$ cat src/rtl/sto_sched.sv
// sto_sched: job sequencer for the store/stream datapath.
// For each tile it pulses weight_start, waits for weight_done, then pulses
// act_start and counts ACT_BEATS act_valid beats. After the last tile it
// pulses done. A progress watchdog and a synchronous abort both end the
// job through FIN.
module sto_sched #(
    parameter int ACT_BEATS = 64,
    parameter int TILE_W    = 8,
    parameter int TMO_CYC   = 1024
) (
    input  logic              clk,
    input  logic              rst_n,
    input  logic              start,
    input  logic              abort,
    input  logic [TILE_W-1:0] tile_num,
    output logic              weight_start,
    input  logic              weight_done,
    output logic              act_start,
    input  logic              act_valid,
    output logic [TILE_W-1:0] tile_idx,
    output logic              busy,
    output logic              done,
    output logic              err
);
    localparam int BEAT_W = (ACT_BEATS > 1) ? $clog2(ACT_BEATS) : 1;
    localparam int WDOG_W = (TMO_CYC > 2) ? $clog2(TMO_CYC) : 1;

    // The terminal beat is detected before the counter could overflow.
    localparam logic [BEAT_W-1:0] BEAT_LAST = BEAT_W'(ACT_BEATS - 1);
    // The watchdog trips when the next increment would reach TMO_CYC-1.
    localparam logic [WDOG_W-1:0] WDOG_LAST = WDOG_W'(TMO_CYC - 2);
    localparam logic [TILE_W-1:0] TILE_ONE  = TILE_W'(1);
    localparam logic [TILE_W-1:0] TILE_ZERO = TILE_W'(0);
    localparam logic [BEAT_W-1:0] BEAT_ONE  = BEAT_W'(1);
    localparam logic [BEAT_W-1:0] BEAT_ZERO = BEAT_W'(0);
    localparam logic [WDOG_W-1:0] WDOG_ONE  = WDOG_W'(1);
    localparam logic [WDOG_W-1:0] WDOG_ZERO = WDOG_W'(0);

    typedef enum logic [1:0] {
        IDLE   = 2'd0,
        W_WAIT = 2'd1,
        A_RUN  = 2'd2,
        FIN    = 2'd3
    } state_t;

    state_t            state_r;
    state_t            next_s;
    logic [TILE_W-1:0] num_r;
    logic [BEAT_W-1:0] beat_r;
    logic [WDOG_W-1:0] wdog_r;

    logic accept_s;
    logic zero_start_s;
    logic progress_s;
    logic last_beat_s;
    logic last_tile_s;
    logic timeout_s;
    logic run_s;
    logic ws_s;
    logic as_s;
    logic done_s;
    logic busy_s;
    logic err_s;

    // Qualify raw inputs against the current state.
    always_comb begin
        run_s        = (state_r == W_WAIT) || (state_r == A_RUN);
        accept_s     = (state_r == IDLE) && start && (tile_num != TILE_ZERO);
        zero_start_s = (state_r == IDLE) && start && (tile_num == TILE_ZERO);
        progress_s   = ((state_r == W_WAIT) && weight_done) ||
                       ((state_r == A_RUN) && act_valid);
        last_beat_s  = (state_r == A_RUN) && act_valid && (beat_r == BEAT_LAST);
        last_tile_s  = (tile_idx == (num_r - TILE_ONE));
        // Progress in the same cycle always beats the watchdog.
        timeout_s    = run_s && !progress_s && (wdog_r == WDOG_LAST);
    end

    // State register.
    always_ff @(posedge clk or negedge rst_n) begin
        if (!rst_n) begin
            state_r <= IDLE;
        end else begin
            state_r <= next_s;
        end
    end

    // Next-state logic; abort outranks every other event in a busy state.
    always_comb begin
        next_s = state_r;
        case (state_r)
            IDLE: begin
                if (accept_s) next_s = W_WAIT;
                else          next_s = IDLE;
            end
            W_WAIT: begin
                if (abort || timeout_s) next_s = FIN;
                else if (weight_done)   next_s = A_RUN;
                else                    next_s = W_WAIT;
            end
            A_RUN: begin
                if (abort || timeout_s) next_s = FIN;
                else if (last_beat_s) begin
                    if (last_tile_s) next_s = FIN;
                    else             next_s = W_WAIT;
                end else begin
                    next_s = A_RUN;
                end
            end
            FIN:     next_s = IDLE;
            default: next_s = IDLE;
        endcase
    end

    // Output decode: values the output registers take at the next edge.
    always_comb begin
        ws_s   = (next_s == W_WAIT) && (state_r != W_WAIT);
        as_s   = (next_s == A_RUN) && (state_r != A_RUN);
        done_s = (next_s == FIN) || zero_start_s;
        busy_s = (next_s == W_WAIT) || (next_s == A_RUN);
        if ((state_r == IDLE) && start) err_s = 1'b0;
        else if (timeout_s)             err_s = 1'b1;
        else                            err_s = err;
    end

    // Output registers.
    always_ff @(posedge clk or negedge rst_n) begin
        if (!rst_n) begin
            weight_start <= 1'b0;
            act_start    <= 1'b0;
            done         <= 1'b0;
            busy         <= 1'b0;
            err          <= 1'b0;
        end else begin
            weight_start <= ws_s;
            act_start    <= as_s;
            done         <= done_s;
            busy         <= busy_s;
            err          <= err_s;
        end
    end

    // Tile bookkeeping, beat counter and watchdog.
    always_ff @(posedge clk or negedge rst_n) begin
        if (!rst_n) begin
            num_r    <= TILE_ZERO;
            tile_idx <= TILE_ZERO;
            beat_r   <= BEAT_ZERO;
            wdog_r   <= WDOG_ZERO;
        end else begin
            if (accept_s) begin
                num_r    <= tile_num;
                tile_idx <= TILE_ZERO;
            end else if ((state_r == A_RUN) && (next_s == W_WAIT)) begin
                tile_idx <= tile_idx + TILE_ONE;
            end else begin
                tile_idx <= tile_idx;
            end

            if ((state_r == W_WAIT) && (next_s == A_RUN)) begin
                beat_r <= BEAT_ZERO;
            end else if ((state_r == A_RUN) && act_valid && !last_beat_s) begin
                beat_r <= beat_r + BEAT_ONE;
            end else begin
                beat_r <= beat_r;
            end

            if ((next_s != state_r) || progress_s || !run_s) begin
                wdog_r <= WDOG_ZERO;
            end else begin
                wdog_r <= wdog_r + WDOG_ONE;
            end
        end
    end
endmodule
$ cat config.mk
export PLATFORM = ihp-sg13g2
export DESIGN_NAME = sto_sched
export DESIGN_NICKNAME = d
export VERILOG_FILES = /design/src/rtl/sto_sched.sv
export SDC_FILE = /design/constraint.sdc
export NUM_CORES = 1
export LEC_CHECK = 0
export BUFFER_PORTS_ARGS = -buffer_cell sg13g2_buf_4
export CORE_MARGIN = 30
export CORE_UTILIZATION = 45
export DETAILED_ROUTE_END_ITERATION = 8
export GPL_ROUTABILITY_DRIVEN = 1
export PLACE_DENSITY = 0.68
export REMOVE_ABC_BUFFERS = 1
export SETUP_SLACK_MARGIN = 0.02
export SYNTH_ARGS = -nofsm -noshare
export SYNTH_HDL_FRONTEND = slang
export SYNTH_SLANG_ARGS = --single-unit
$ cat constraint.sdc
create_clock -name clk -period 2.91 [get_ports clk]
set_input_delay 0.4365 -clock clk [delete_from_list [all_inputs] [get_ports clk]]
set_output_delay 0.4365 -clock clk [all_outputs]
set_load 0.02 [all_outputs]
# [After elaboration in Yosys (flattened, before gate mapping)]
# Cells that the tools add are included.
[op_classes] div_mod_pow=0 reduce_logical=29 shift=0 eq_ne=12 mul=0 bitwise_logic=0 mux=14 add_sub_neg=4 magnitude_cmp=0
[op_table] op="2-to-1 mux 8 bit" n=2
[op_table] op="logical AND 1 bit" n=13
[op_table] op="2-to-1 mux 6 bit" n=2
[op_table] op="adder 10 x 1 -> 10 bit, second input constant" n=1
[op_table] op="equality test 10 bit, second input constant" n=1
[op_table] op="2-to-1 mux 10 bit" n=1
[op_table] op="2-to-1 mux 2 bit" n=5
[op_table] op="adder 8 x 1 -> 8 bit, second input constant" n=1
[op_table] op="equality test 2 bit, second input constant" n=4
[op_table] op="equality test 8 bit" n=1
[op_table] op="logical NOT 8 bit" n=1
[op_table] op="case mux 2 bit (4 select lines)" n=1
[op_table] op="nonzero test 8 bit" n=1
[op_table] op="subtractor 8 x 1 -> 8 bit, second input constant" n=1
[op_table] op="logical OR 1 bit" n=7
[op_table] op="adder 6 x 1 -> 6 bit, second input constant" n=1
[op_table] op="equality test 6 bit, second input constant" n=1
[op_table] op="nonzero test 2 bit" n=3
[op_table] op="equality test 2 x 1 -> 1 bit, second input constant" n=2
[op_table] op="logical NOT 1 bit" n=3
[op_table] op="2-to-1 mux 1 bit" n=3
[op_table] op="logical NOT 2 bit" n=1
[op_table] op="inequality test 2 x 1 -> 1 bit, second input constant" n=1
[op_table] op="inequality test 2 bit" n=1
[op_table] op="inequality test 2 bit, second input constant" n=1
[word_totals] output_inout_bits=13 mem_bits_rw=0 regBits=39 mem_bits_ro=0 latchBits=0 n_memories=0

# [Longest topological paths before layout]
# Gate-level depths: netlist of the first run.
[logic_depth] depth_word=13 mapped_depth=9

# [Least setup slack after synthesis of the first run]
# OpenSTA, ideal clock, no wires.
[synth_timing] path_kind="input-to-reg" startpoint="in tile_num[2]" endpoint="reg tile_idx[5]" n_path_buf=1 path_slack_ns=1.448 arrival_ns=1.341 stages=7 required_time_ns=2.789 setup_ns=0.121 cell_sequence="nor4_2 > nand2_1 > nand2_1 > buf_1 > nand4_1 > a221oi_1 > nand3b_1"
[synth_between] elab_chain_len=7
[synth_rtl] element="start: declaration" line_no="15" source="input logic [TILE_W-1:0] tile_num,"
[synth_rtl] element="nonzero test 8 bit *" line_no="68" source="accept_s = (state_r == IDLE) && start && (tile_num != TILE_ZERO);"
[synth_rtl] element="logical AND 1 bit *" line_no="68"
[synth_rtl] element="2-to-1 mux 1 bit" line_no="92" source="if (accept_s) next_s = W_WAIT;"
[synth_rtl] element="case mux 2 bit (4 select lines)" line_no="90" source="case (state_r)"
[synth_rtl] element="equality test 2 x 1 -> 1 bit" line_no="153" source="end else if ((state_r == A_RUN) && (next_s == W_WAIT)) begin"
[synth_rtl] element="logical AND 1 bit" line_no="153"
[synth_rtl] element="nonzero test 2 bit (no source line)"
[synth_rtl] element="end signal: assignment" line_no="154" source="tile_idx <= tile_idx + TILE_ONE;"
[synth_rtl] element="end signal: assignment" line_no="156" source="tile_idx <= tile_idx;"
[synth_rtl] element="end: declaration" line_no="20" source="output logic [TILE_W-1:0] tile_idx,"
# Every way passes the cells marked *; elsewhere a longest branch is shown, timed or not.
# A chain may end at the register's enable or synchronous reset.

# [Worst setup path after layout of the first run]
[layout_timing] startpoint="reg num_r[0]" endpoint="reg tile_idx[4]"
[layout_between] elab_chain_len=9
[layout_rtl] element="start: declaration" line_no="48" source="logic [TILE_W-1:0] num_r;"
[layout_rtl] element="start signal: assignment" line_no="151" source="num_r <= tile_num;"
[layout_rtl] element="subtractor 8 x 1 -> 8 bit" line_no="73" source="last_tile_s = (tile_idx == (num_r - TILE_ONE));"
[layout_rtl] element="equality test 8 bit" line_no="73"
[layout_rtl] element="2-to-1 mux 2 bit" line_no="103" source="if (last_tile_s) next_s = FIN;"
[layout_rtl] element="2-to-1 mux 2 bit" line_no="102" source="else if (last_beat_s) begin"
[layout_rtl] element="2-to-1 mux 2 bit" line_no="101" source="if (abort || timeout_s) next_s = FIN;"
[layout_rtl] element="case mux 2 bit (4 select lines)" line_no="90"
[layout_rtl] element="equality test 2 x 1 -> 1 bit" line_no="153"
[layout_rtl] element="logical AND 1 bit" line_no="153"
[layout_rtl] element="nonzero test 2 bit (no source line)"
# Every way passes these cells.

==> metrics.yaml, run 1 <==
p_per_area_nw_per_um2: 436.2
fin_area_um2: 4808
required_ps: 3010
die_h_um: 157.2
wl_um: 7772
tap_cells: 0
relSlewSlack: 0.8331
die_width_um: 157.2
finalCritPeriodShare: 0.6127
ant_nets: 0
fin_ws_ps: 1127
grt_max_degree: 9
clock-sinks: 39
p_seq_frac: 0.506
row_count: 25
antenna_found_initial: 0
register_area_um2: 1911
holdWs_ps: 296.7
switchingPower_uw: 642.7
clk_pin_slew_ps: 40
worstSetupStartpointType: "register"
synth-seq-cells: 39
p_int_mw: 1.454
core_area_um2: 9117
gr-total-overflow: 0
vdd_drop_max_mv: 3.982
nets: 318
cts-htree-levels: 3
antennaDiodeCount: 0
place_hpwl_um: 5964
dr_wl_metal4_um: 96
ys_types: 32
routedLengthmetal2_um: 3921
power_mw: 2.097
synthTopCellsByArea: "dfrbpq_1 45%, mux2_1 5.1%, a221oi_1 4.8%"
drive_gt1_frac: 0.1419
avgSynthCellArea_um2: 16.46
worstSetupPathType: "reg2reg"
yosys_warnings: 1
track_usage: 0.04488
multi_input_area_um2: 2156
tightestPinTransition_ps: 418.4
switching_share: 0.3065
clock_path_buffers: 2
cp_data_arrival_time_ps: 1880
setup_violations: 0
nFillCells: 545
yosys.area.top_type: "dfrbpq_1"
globalplace.congestion: 0.5043
dr.pass1.iters: 4
rsz0062_at_grt: "false"
worstSkewPairLatency_ps: 230
outcome: "finished, final reports clean"
synthToLayoutAreaGrowth_pct: 13.20
cts_made_buffers: 9
syn-cell-area_um2: 4248
synth_top_area_frac: 0.4498
place_area_um2: 4672
vias_per_cell: 6.462
hold_viol: 0
crit_path_end_kind: "register"
rrSetupSlack_ps: 1130
root_buffer: "buf_4"
drv_fanout: 0
drc: 0
finalCriticalPeriod_ps: 1783
place_ws_ps: 1058
seq_area_frac_synth: 0.4498
path_max_fanout: 7
wl_per_cell_um: 25.65
skew_ps: 2.573
first_global_vias: 2092
wl_metal3_um: 3754
initial_core_util: 0.4659
vias: 1958
max_freq_ghz: 0.5609
hold_path_class: "reg2reg"
postCtsSetupBuffers: 0
setup-tns-final_ps: 0
clockPowerShare: 0.111
portBuffers: 26
leakagePower_nw: 285.1
cts_tree: "built"
drt_iter0_drc: 109
grt_pass1_wl_um: 12440
cap_violations: 0
die-area_um2: 24700
combinationalPowerShare: 0.382
ctsHoldBuffers: 0
io_pins: 27
postCtsResizedCells: 0
slew_viol_final: 0
synthCells: 258
==> layer usage <==
metal,track usage,share of wire
Metal2,0.1060,0.50
Metal3,0.07649,0.48
Metal4,0,0.012
Metal5,0,0
==> final timing paths <==
| path | startpoint | to | cells after the start |
|---|---|---|---|
| setup / recovery | num_r[0] | tile_idx[4] | 8 |
| min in group asynchronous | rst_n | err | 1 |
| max in group asynchronous | rst_n | weight_start | 3 |
| setup reg to reg | num_r[0] | tile_idx[4] | 8 |
| hold reg to reg | beat_r[5] | beat_r[5] | 2 |
| hold / removal | beat_r[5] | beat_r[5] | 2 |
==> logic make-up (layout without fill, tap and decap cells) <==
| logic type | after synthesis | count (layout) | share of synthesized area |
|---|---|---|---|
| simple gates | 125 | 125 | 0.2935 |
| flops | 39 | 39 | 0.4498 |
| compound gates | 38 | 38 | 0.1012 |
| buf+inv | 26 | 71 | 0.04272 |
| xor+xnor | 18 | 18 | 0.06151 |
| mux | 12 | 12 | 0.05126 |
==> power by group through the flow <==
stage / clock network [mW] / logic, mW / registers [mW]
2_1_floorplan: 0 / 0.510 / 1.09
3_3_place_gp: 0 / 0.799 / 1.07
3_5_place_dp: 0 / 0.801 / 1.07
4_1_cts: 0.240 / 0.807 / 1.06
5_1_grt: 0.259 / 0.880 / 1.08
6_report: 0.234 / 0.801 / 1.06
==> cell usage after synthesis (all sizes together) <==
library cell,instances
or4,1
or2,2
buf,12
a21oi,14
nand3b,11
nand2b,5
and3,12
nand3,17
nor2b,8
o21ai,7
mux2,12
nand2,14
xnor2,9
nor4,6
a221oi,14
xor2,9
inv,14
dfrbpq,39
and2,4
nor2,27
a21o,2
nand4,9
nor3,7
a22oi,1
and4,2
==> stage by stage <==
step,utilization,std cells
2_1_floorplan,-,246
5_1_grt,0.5274,303
4_1_cts,0.5274,303
3_3_place_gp,0.5124,293
6_report,0.5274,303
3_5_place_dp,0.5124,293
==> worst max-delay path: stages, from the launching register on <==
cell,delay (ps)
dfrbpq_1,240
nor4_2,240
xor2_1,160
nand3b_1,100
a221oi_1,310
buf_1,220
buf_1,160
a221oi_1,100
nand3b_1,130
==> area by class of cell <==
cell class | instances | area share
inverter | 14 | 0.01585
clock inverter | 1 | 0.001132
multi-input combinational | 193 | 0.4483
sequential | 39 | 0.3974
clock buffer | 9 | 0.02717
timing repair buffer | 47 | 0.1102
==> state kept, by name, indices dropped and copies added, names as in the netlist <==
| name | cells |
|---|---|
| wdog_r | 10 |
| err | 1 |
| busy | 1 |
| state_r | 2 |
| done | 1 |
| act_start | 1 |
| beat_r | 6 |
| tile_idx | 8 |
| weight_start | 1 |
| num_r | 8 |
==> placed cells by master, fill, tap and decap left out, types with 7 or more instances in the layout <==
master     n
buf_4     35
and3_1    11
nor2_1    26
a21oi_1   14
o21ai_1    7
dfrbpq_1  39
xor2_1     9
xnor2_1    9
buf_1     21
nand3b_1  11
inv_1     15
nand4_1    9
nand3_1   17
nand2_1   14
nor2b_1    8
mux2_1    12
a221oi_1  14
(Power assumes the default switching activity.)
==> inputs of run 2 (changes only) <==
Clock period 2.91 ns to 1.7 ns, I/O delays scaled along.
==> run 2 against run 1 <==
  * Design area grew 1.3%
  * Clock-buffer cell count is the same
  * Non-clock buffer count grew 8
  * Critical path depth is the same
  * Sequential share of layout area shrank 0.50 points
  * Die area is the same
  * Setup slack lost 950 ps
  * Utilization grew 0.68 points
  * Via count grew 1.4%
  * Flip-flop and latch count is the same
  * Clock skew grew 6.0 ps
  * Routed wire length shrank 0.35%
  * Largest power group unchanged
==> metrics.yaml, run 2 (synthesized netlist as in run 1, its figures left out) <==
outcome: "finished, final reports clean"
rsz0062_at_grt: "false"
finalCritPeriodShare: 0.8952  # +0.2825
drt_iter0_drc: 113  # +3.7%
cts-htree-levels: 3  # unchanged
finalCriticalPeriod_ps: 1522  # -261.0 ps
root_buffer: "buf_4"
rrSetupSlack_ps: 180  # -950 ps
largestRegisters: "wdog_r: 10 flops, num_r: 8 flops, tile_idx: 8 flops"
largest_reg_flops: 10  # unchanged
relSlewSlack: 0.8976  # +0.06450
gr-total-overflow: 0  # unchanged
vdd_drop_max_mv: 3.629  # -8.9%
grt_max_degree: 9  # unchanged
wl_metal3_um: 3701  # -1.4%
r2r_cells: 8  # unchanged
ant_nets: 0  # unchanged
initial_core_util: 0.4659  # unchanged
core_area_um2: 9117  # unchanged
ctsHoldBuffers: 0  # unchanged
routedLengthmetal2_um: 3969  # +1.2%
path_max_fanout: 7  # unchanged
fin_area_um2: 4870  # +1.3%
die-area_um2: 24700  # unchanged
first_global_vias: 1988  # -5.0%
antennaDiodeCount: 0  # unchanged
holdWs_ps: 214.9  # -81.76 ps
hold_viol: 0  # unchanged
dr.pass1.iters: 4  # unchanged
vias_per_cell: 6.383  # -1.2%
required_ps: 1820  # -1190 ps
grt_pass1_wl_um: 12150  # -2.3%
vias: 1985  # +1.4%
worstSkewPairLatency_ps: 240  # about the same
clock-sinks: 39  # unchanged
die_h_um: 157.2  # unchanged
drv_fanout: 0  # unchanged
reg2reg_to: "tile_idx[7]"
row_count: 25  # unchanged
antenna_found_initial: 0  # unchanged
p_per_area_nw_per_um2: 740.7  # +70%
clock_path_buffers: 2  # unchanged
skew_ps: 8.587  # +6.014 ps
cp_data_arrival_time_ps: 1640  # -240 ps
drive_gt1_frac: 0.1447  # +0.002780
globalplace.congestion: 0.5073  # +0.59%
worstSetupPathType: "reg2reg"
tightestPinTransition_ps: 256.7  # -161.7 ps
tap_cells: 0  # unchanged
leakagePower_nw: 288.2  # +1.1%
io_pins: 27  # unchanged
portBuffers: 26  # unchanged
setup_violations: 0  # unchanged
top_register: "wdog_r"
layout_commonest_cell: "dfrbpq_1"
worstSetupStartpointType: "register"
drc: 0  # unchanged
place_area_um2: 4717  # +0.97%
wl_per_cell_um: 24.90  # -2.9%
nets: 326  # +2.5%
die_width_um: 157.2  # unchanged
wl_um: 7745  # -0.35%
synthToLayoutAreaGrowth_pct: 14.65
final_cell_mix: "39 x dfrbpq_1, 35 x buf_4, 27 x buf_1"
cap_violations: 0  # unchanged
place_hpwl_um: 5969  # about the same
hold_path_class: "in2async"
nFillCells: 520  # -4.6%
crit_path_end_kind: "register"
crit_start: "num_r[1]"
dr_wl_metal4_um: 74  # -23%
max_freq_ghz: 0.6571  # +17%
clk_pin_slew_ps: 50  # about the same
cts_tree: "built"
worstSetupEndpoint: "tile_idx[7]"
worstReg2RegStart: "num_r[1]"
power_mw: 3.607  # +72%
postCtsResizedCells: 0  # unchanged
cts_made_buffers: 9  # unchanged
track_usage: 0.04451  # -0.0003668
slew_viol_final: 0  # unchanged
run 2: how the worst min path moves through the flow:
stage               startpoint          to  depth (start not counted)
finish                   rst_n  state_r[1]                          1
global route             rst_n  state_r[1]                          1
CTS                      rst_n  state_r[1]                          1
detailed placement   beat_r[5]   beat_r[5]                          2
global placement     beat_r[5]   beat_r[5]                          2
floorplan            beat_r[5]   beat_r[5]                          2
run 2: final cells by class:
cell class	count	area, um2	share of cell area
clock buffer	9	130.6	0.02683
clock inverter	1	5.443	0.001118
inverter	14	76.20	0.01565
multi-input combinational	193	2156	0.4426
sequential	39	1911	0.3923
timing repair buffer	55	591.5	0.1215
run 2: what timing repair did:
item	in CTS	in global routing
setup buffers	0	2
endpoints found under the setup margin	0	2
hold endpoints to repair	0	0
run 2: metal layers:
metal	vias to the layer above	track usage	part of all wire
Metal1	1065	-	-
Metal2	904	0.1077	0.51
Metal3	16	0.07389	0.48
Metal4	0	0	0.0096
Metal5	-	0	0
run 2: power breakdown:
part | internal, mW | switching, mW
clock network | 0.196 | 0.211
logic | 0.677 | 0.703
registers | 1.63 | 0.192
total | 2.50 | 1.11
run 2: worst max-delay path: stages (launching register included):
cell      delay, ps
dfrbpq_1        230
nor4_2          250
xor2_1          160
nand3b_1         90
a221oi_1        210
buf_2           140
buf_1           120
a221oi_1         90
nand3b_1        110
run 2: through the flow:
step	cells	setup TNS, ps	util	setup slack, ps
global placement	299	0	0.5174	167.2
finish	311	0	0.5341	178.1
detailed placement	299	0	0.5174	133.5
global route	311	0	0.5341	45.05
CTS	309	0	0.5323	122.5
floorplan	246	-3.081	-	-3.081
==> inputs of run 3 (changes only) <==
Settings changed: BUFFER_PORTS_ARGS -buffer_cell sg13g2_buf_4 to -buffer_cell sg13g2_buf_2.
==> run 3 against run 2 <==
  * Via count decreased by 1.9%
  * Critical endpoint is now tile_idx[3]
  * Hold slack improved by 21 ps
  * Global-route usage increased by 0.073 points
  * First-iteration DRC count decreased by 34%
  * Register-to-register slack lost 40 ps
  * Non-clock buffer count decreased by 2
  * Combinational power fell by 3%
  * Clock skew is 2.0 ps higher
  * Power shrank 1.2%
  * Die area stayed put
  * Final cell count decreased by 0.64%
  * Fmax is 2.2% lower
  * Highest routed layer unchanged
==> metrics.yaml, run 3 (synthesized netlist as in run 1, its figures left out) <==
outcome: "finished, final reports clean"
grt_pass1_wl_um: 12510  # +2.9%
holdPathStages: 2
clock-sinks: 39  # unchanged
largest_reg_flops: 10  # unchanged
p_per_area_nw_per_um2: 753.0  # +1.7%
cts-htree-levels: 3  # unchanged
io_pins: 27  # unchanged
reg2reg_to: "tile_idx[3]"
die-area_um2: 24700  # unchanged
skew_ps: 10.56  # +1.976 ps
wl_um: 7848  # +1.3%
initial_core_util: 0.4659  # unchanged
dp_cells: 299  # unchanged
ant_nets: 0  # unchanged
leakagePower_nw: 293.2  # +1.7%
dr.pass1.iters: 4  # unchanged
r2r_cells: 9  # +1
hold_viol: 0  # unchanged
cts_made_buffers: 9  # unchanged
place_hpwl_um: 6115  # +2.4%
drc: 0  # unchanged
antennaDiodeCount: 0  # unchanged
grt_max_degree: 9  # unchanged
layout.cells.non_filler: 309  # -0.64%
row_count: 25  # unchanged
vdd_drop_max_mv: 3.685  # +1.6%
worstSetupPathType: "reg2reg"
track_usage: 0.04524  # +0.0007337
first_global_vias: 2057  # +3.5%
top_register: "wdog_r"
globalplace.congestion: 0.5064  # -0.18%
tap_cells: 0  # unchanged
layout_commonest_cell: "dfrbpq_1"
post-route-util: 0.5190  # -0.01512
wl_per_cell_um: 25.40  # +2.0%
vias: 1948  # -1.9%
worstSkewPairLatency_ps: 230  # about the same
largestRegisters: "wdog_r: 10 flops, num_r: 8 flops, tile_idx: 8 flops"
setup_violations: 0  # unchanged
cap_violations: 0  # unchanged
cts_tree: "built"
finalCritPeriodShare: 0.9158  # +0.02059
portBuffers: 26  # unchanged
hold_end: "num_r[4]"
finalCriticalPeriod_ps: 1557  # +35.00 ps
root_buffer: "buf_4"
die_width_um: 157.2  # unchanged
nets: 324  # -0.61%
worstSetupStartpointType: "register"
worstReg2RegStart: "num_r[0]"
slew_viol_final: 0  # unchanged
rsz0062_at_grt: "false"
max_freq_ghz: 0.6423  # -2.2%
postCtsSetupBuffers: 0  # unchanged
required_ps: 1800  # -20 ps
final_cell_mix: "39 x dfrbpq_1, 29 x buf_2, 26 x nor2_1"
drv_fanout: 0  # unchanged
crit_path_end_kind: "register"
rrSetupSlack_ps: 140  # -40 ps
ctsHoldBuffers: 0  # unchanged
postCtsResizedCells: 0  # unchanged
core_area_um2: 9117  # unchanged
antenna_found_initial: 0  # unchanged
clk_pin_slew_ps: 40  # about the same
drive_gt1_frac: 0.1521  # +0.007409
gr-total-overflow: 0  # unchanged
vias_per_cell: 6.304  # -1.2%
hold_path_class: "in2reg"
drt_iter0_drc: 75  # -34%
tightestPinTransition_ps: 279.3  # +22.54 ps
path_max_fanout: 8  # +1
clock_path_buffers: 2  # unchanged
worstHoldStart: "tile_num[4]"
synthToLayoutAreaGrowth_pct: 11.41
cp_data_arrival_time_ps: 1660  # +20 ps
relSlewSlack: 0.8886  # -0.008988
die_h_um: 157.2  # unchanged
-- run 3: final cells by class --
type	instances	area [um2]
fill	526	4385
clock inverter	1	5.443
sequential	39	1911
clock buffer	9	130.6
timing repair buffer	53	453.6
inverter	14	76.20
multi-input combinational	193	2156
-- run 3: per-layer routing --
layer   wire length (um)  vias up  track usage  share of wire
Metal1                 -     1055            -              -
Metal2              4034      877       0.1073           0.51
Metal3              3734       16      0.07635           0.48
Metal4                79        0    0.0005571          0.010
Metal5                 0        -            0              0
-- run 3: critical path, cell delays in order, from the launching register on --
cell	delay [ps]
dfrbpq_1	230
nor4_2	230
xor2_1	160
nand3b_1	100
a221oi_1	160
buf_2	150
buf_1	160
buf_1	110
nand3_1	80
nand3b_1	50
-- run 3: worst max-delay path by stage --
stage,from,to,slack (ps),cells past startpoint
after floorplan,tile_idx[5],tile_idx[0],-3,6
after global placement,num_r[1],tile_idx[5],190,8
after detailed placement,num_r[1],tile_idx[3],150,9
after CTS,num_r[1],tile_idx[3],130,9
after global routing,num_r[0],tile_idx[2],30,9
final,num_r[0],tile_idx[3],140,9
-- run 3: per-stage QoR --
stage,power (mW),TNS [ps],hold WS (ps),cell area (um2),worst slack (ps)
2_1_floorplan,2.744,-3.081,269.5,4142,-3.081
3_3_place_gp,3.146,0,285.7,4596,194.9
4_1_cts,3.591,0,220.8,4732,128.5
5_1_grt,3.792,0,217.2,4732,25.08
6_report,3.563,0,235.7,4732,143.1
3_5_place_dp,3.176,0,291.6,4596,147.1
-- run 3: report_power, final --
group / internal [mW] / total (mW) / switching (mW)
sequential: 1.63 / 1.82 / 0.191
clock: 0.196 / 0.407 / 0.211
combinational: 0.635 / 1.34 / 0.702
total: 2.46 / 3.56 / 1.10
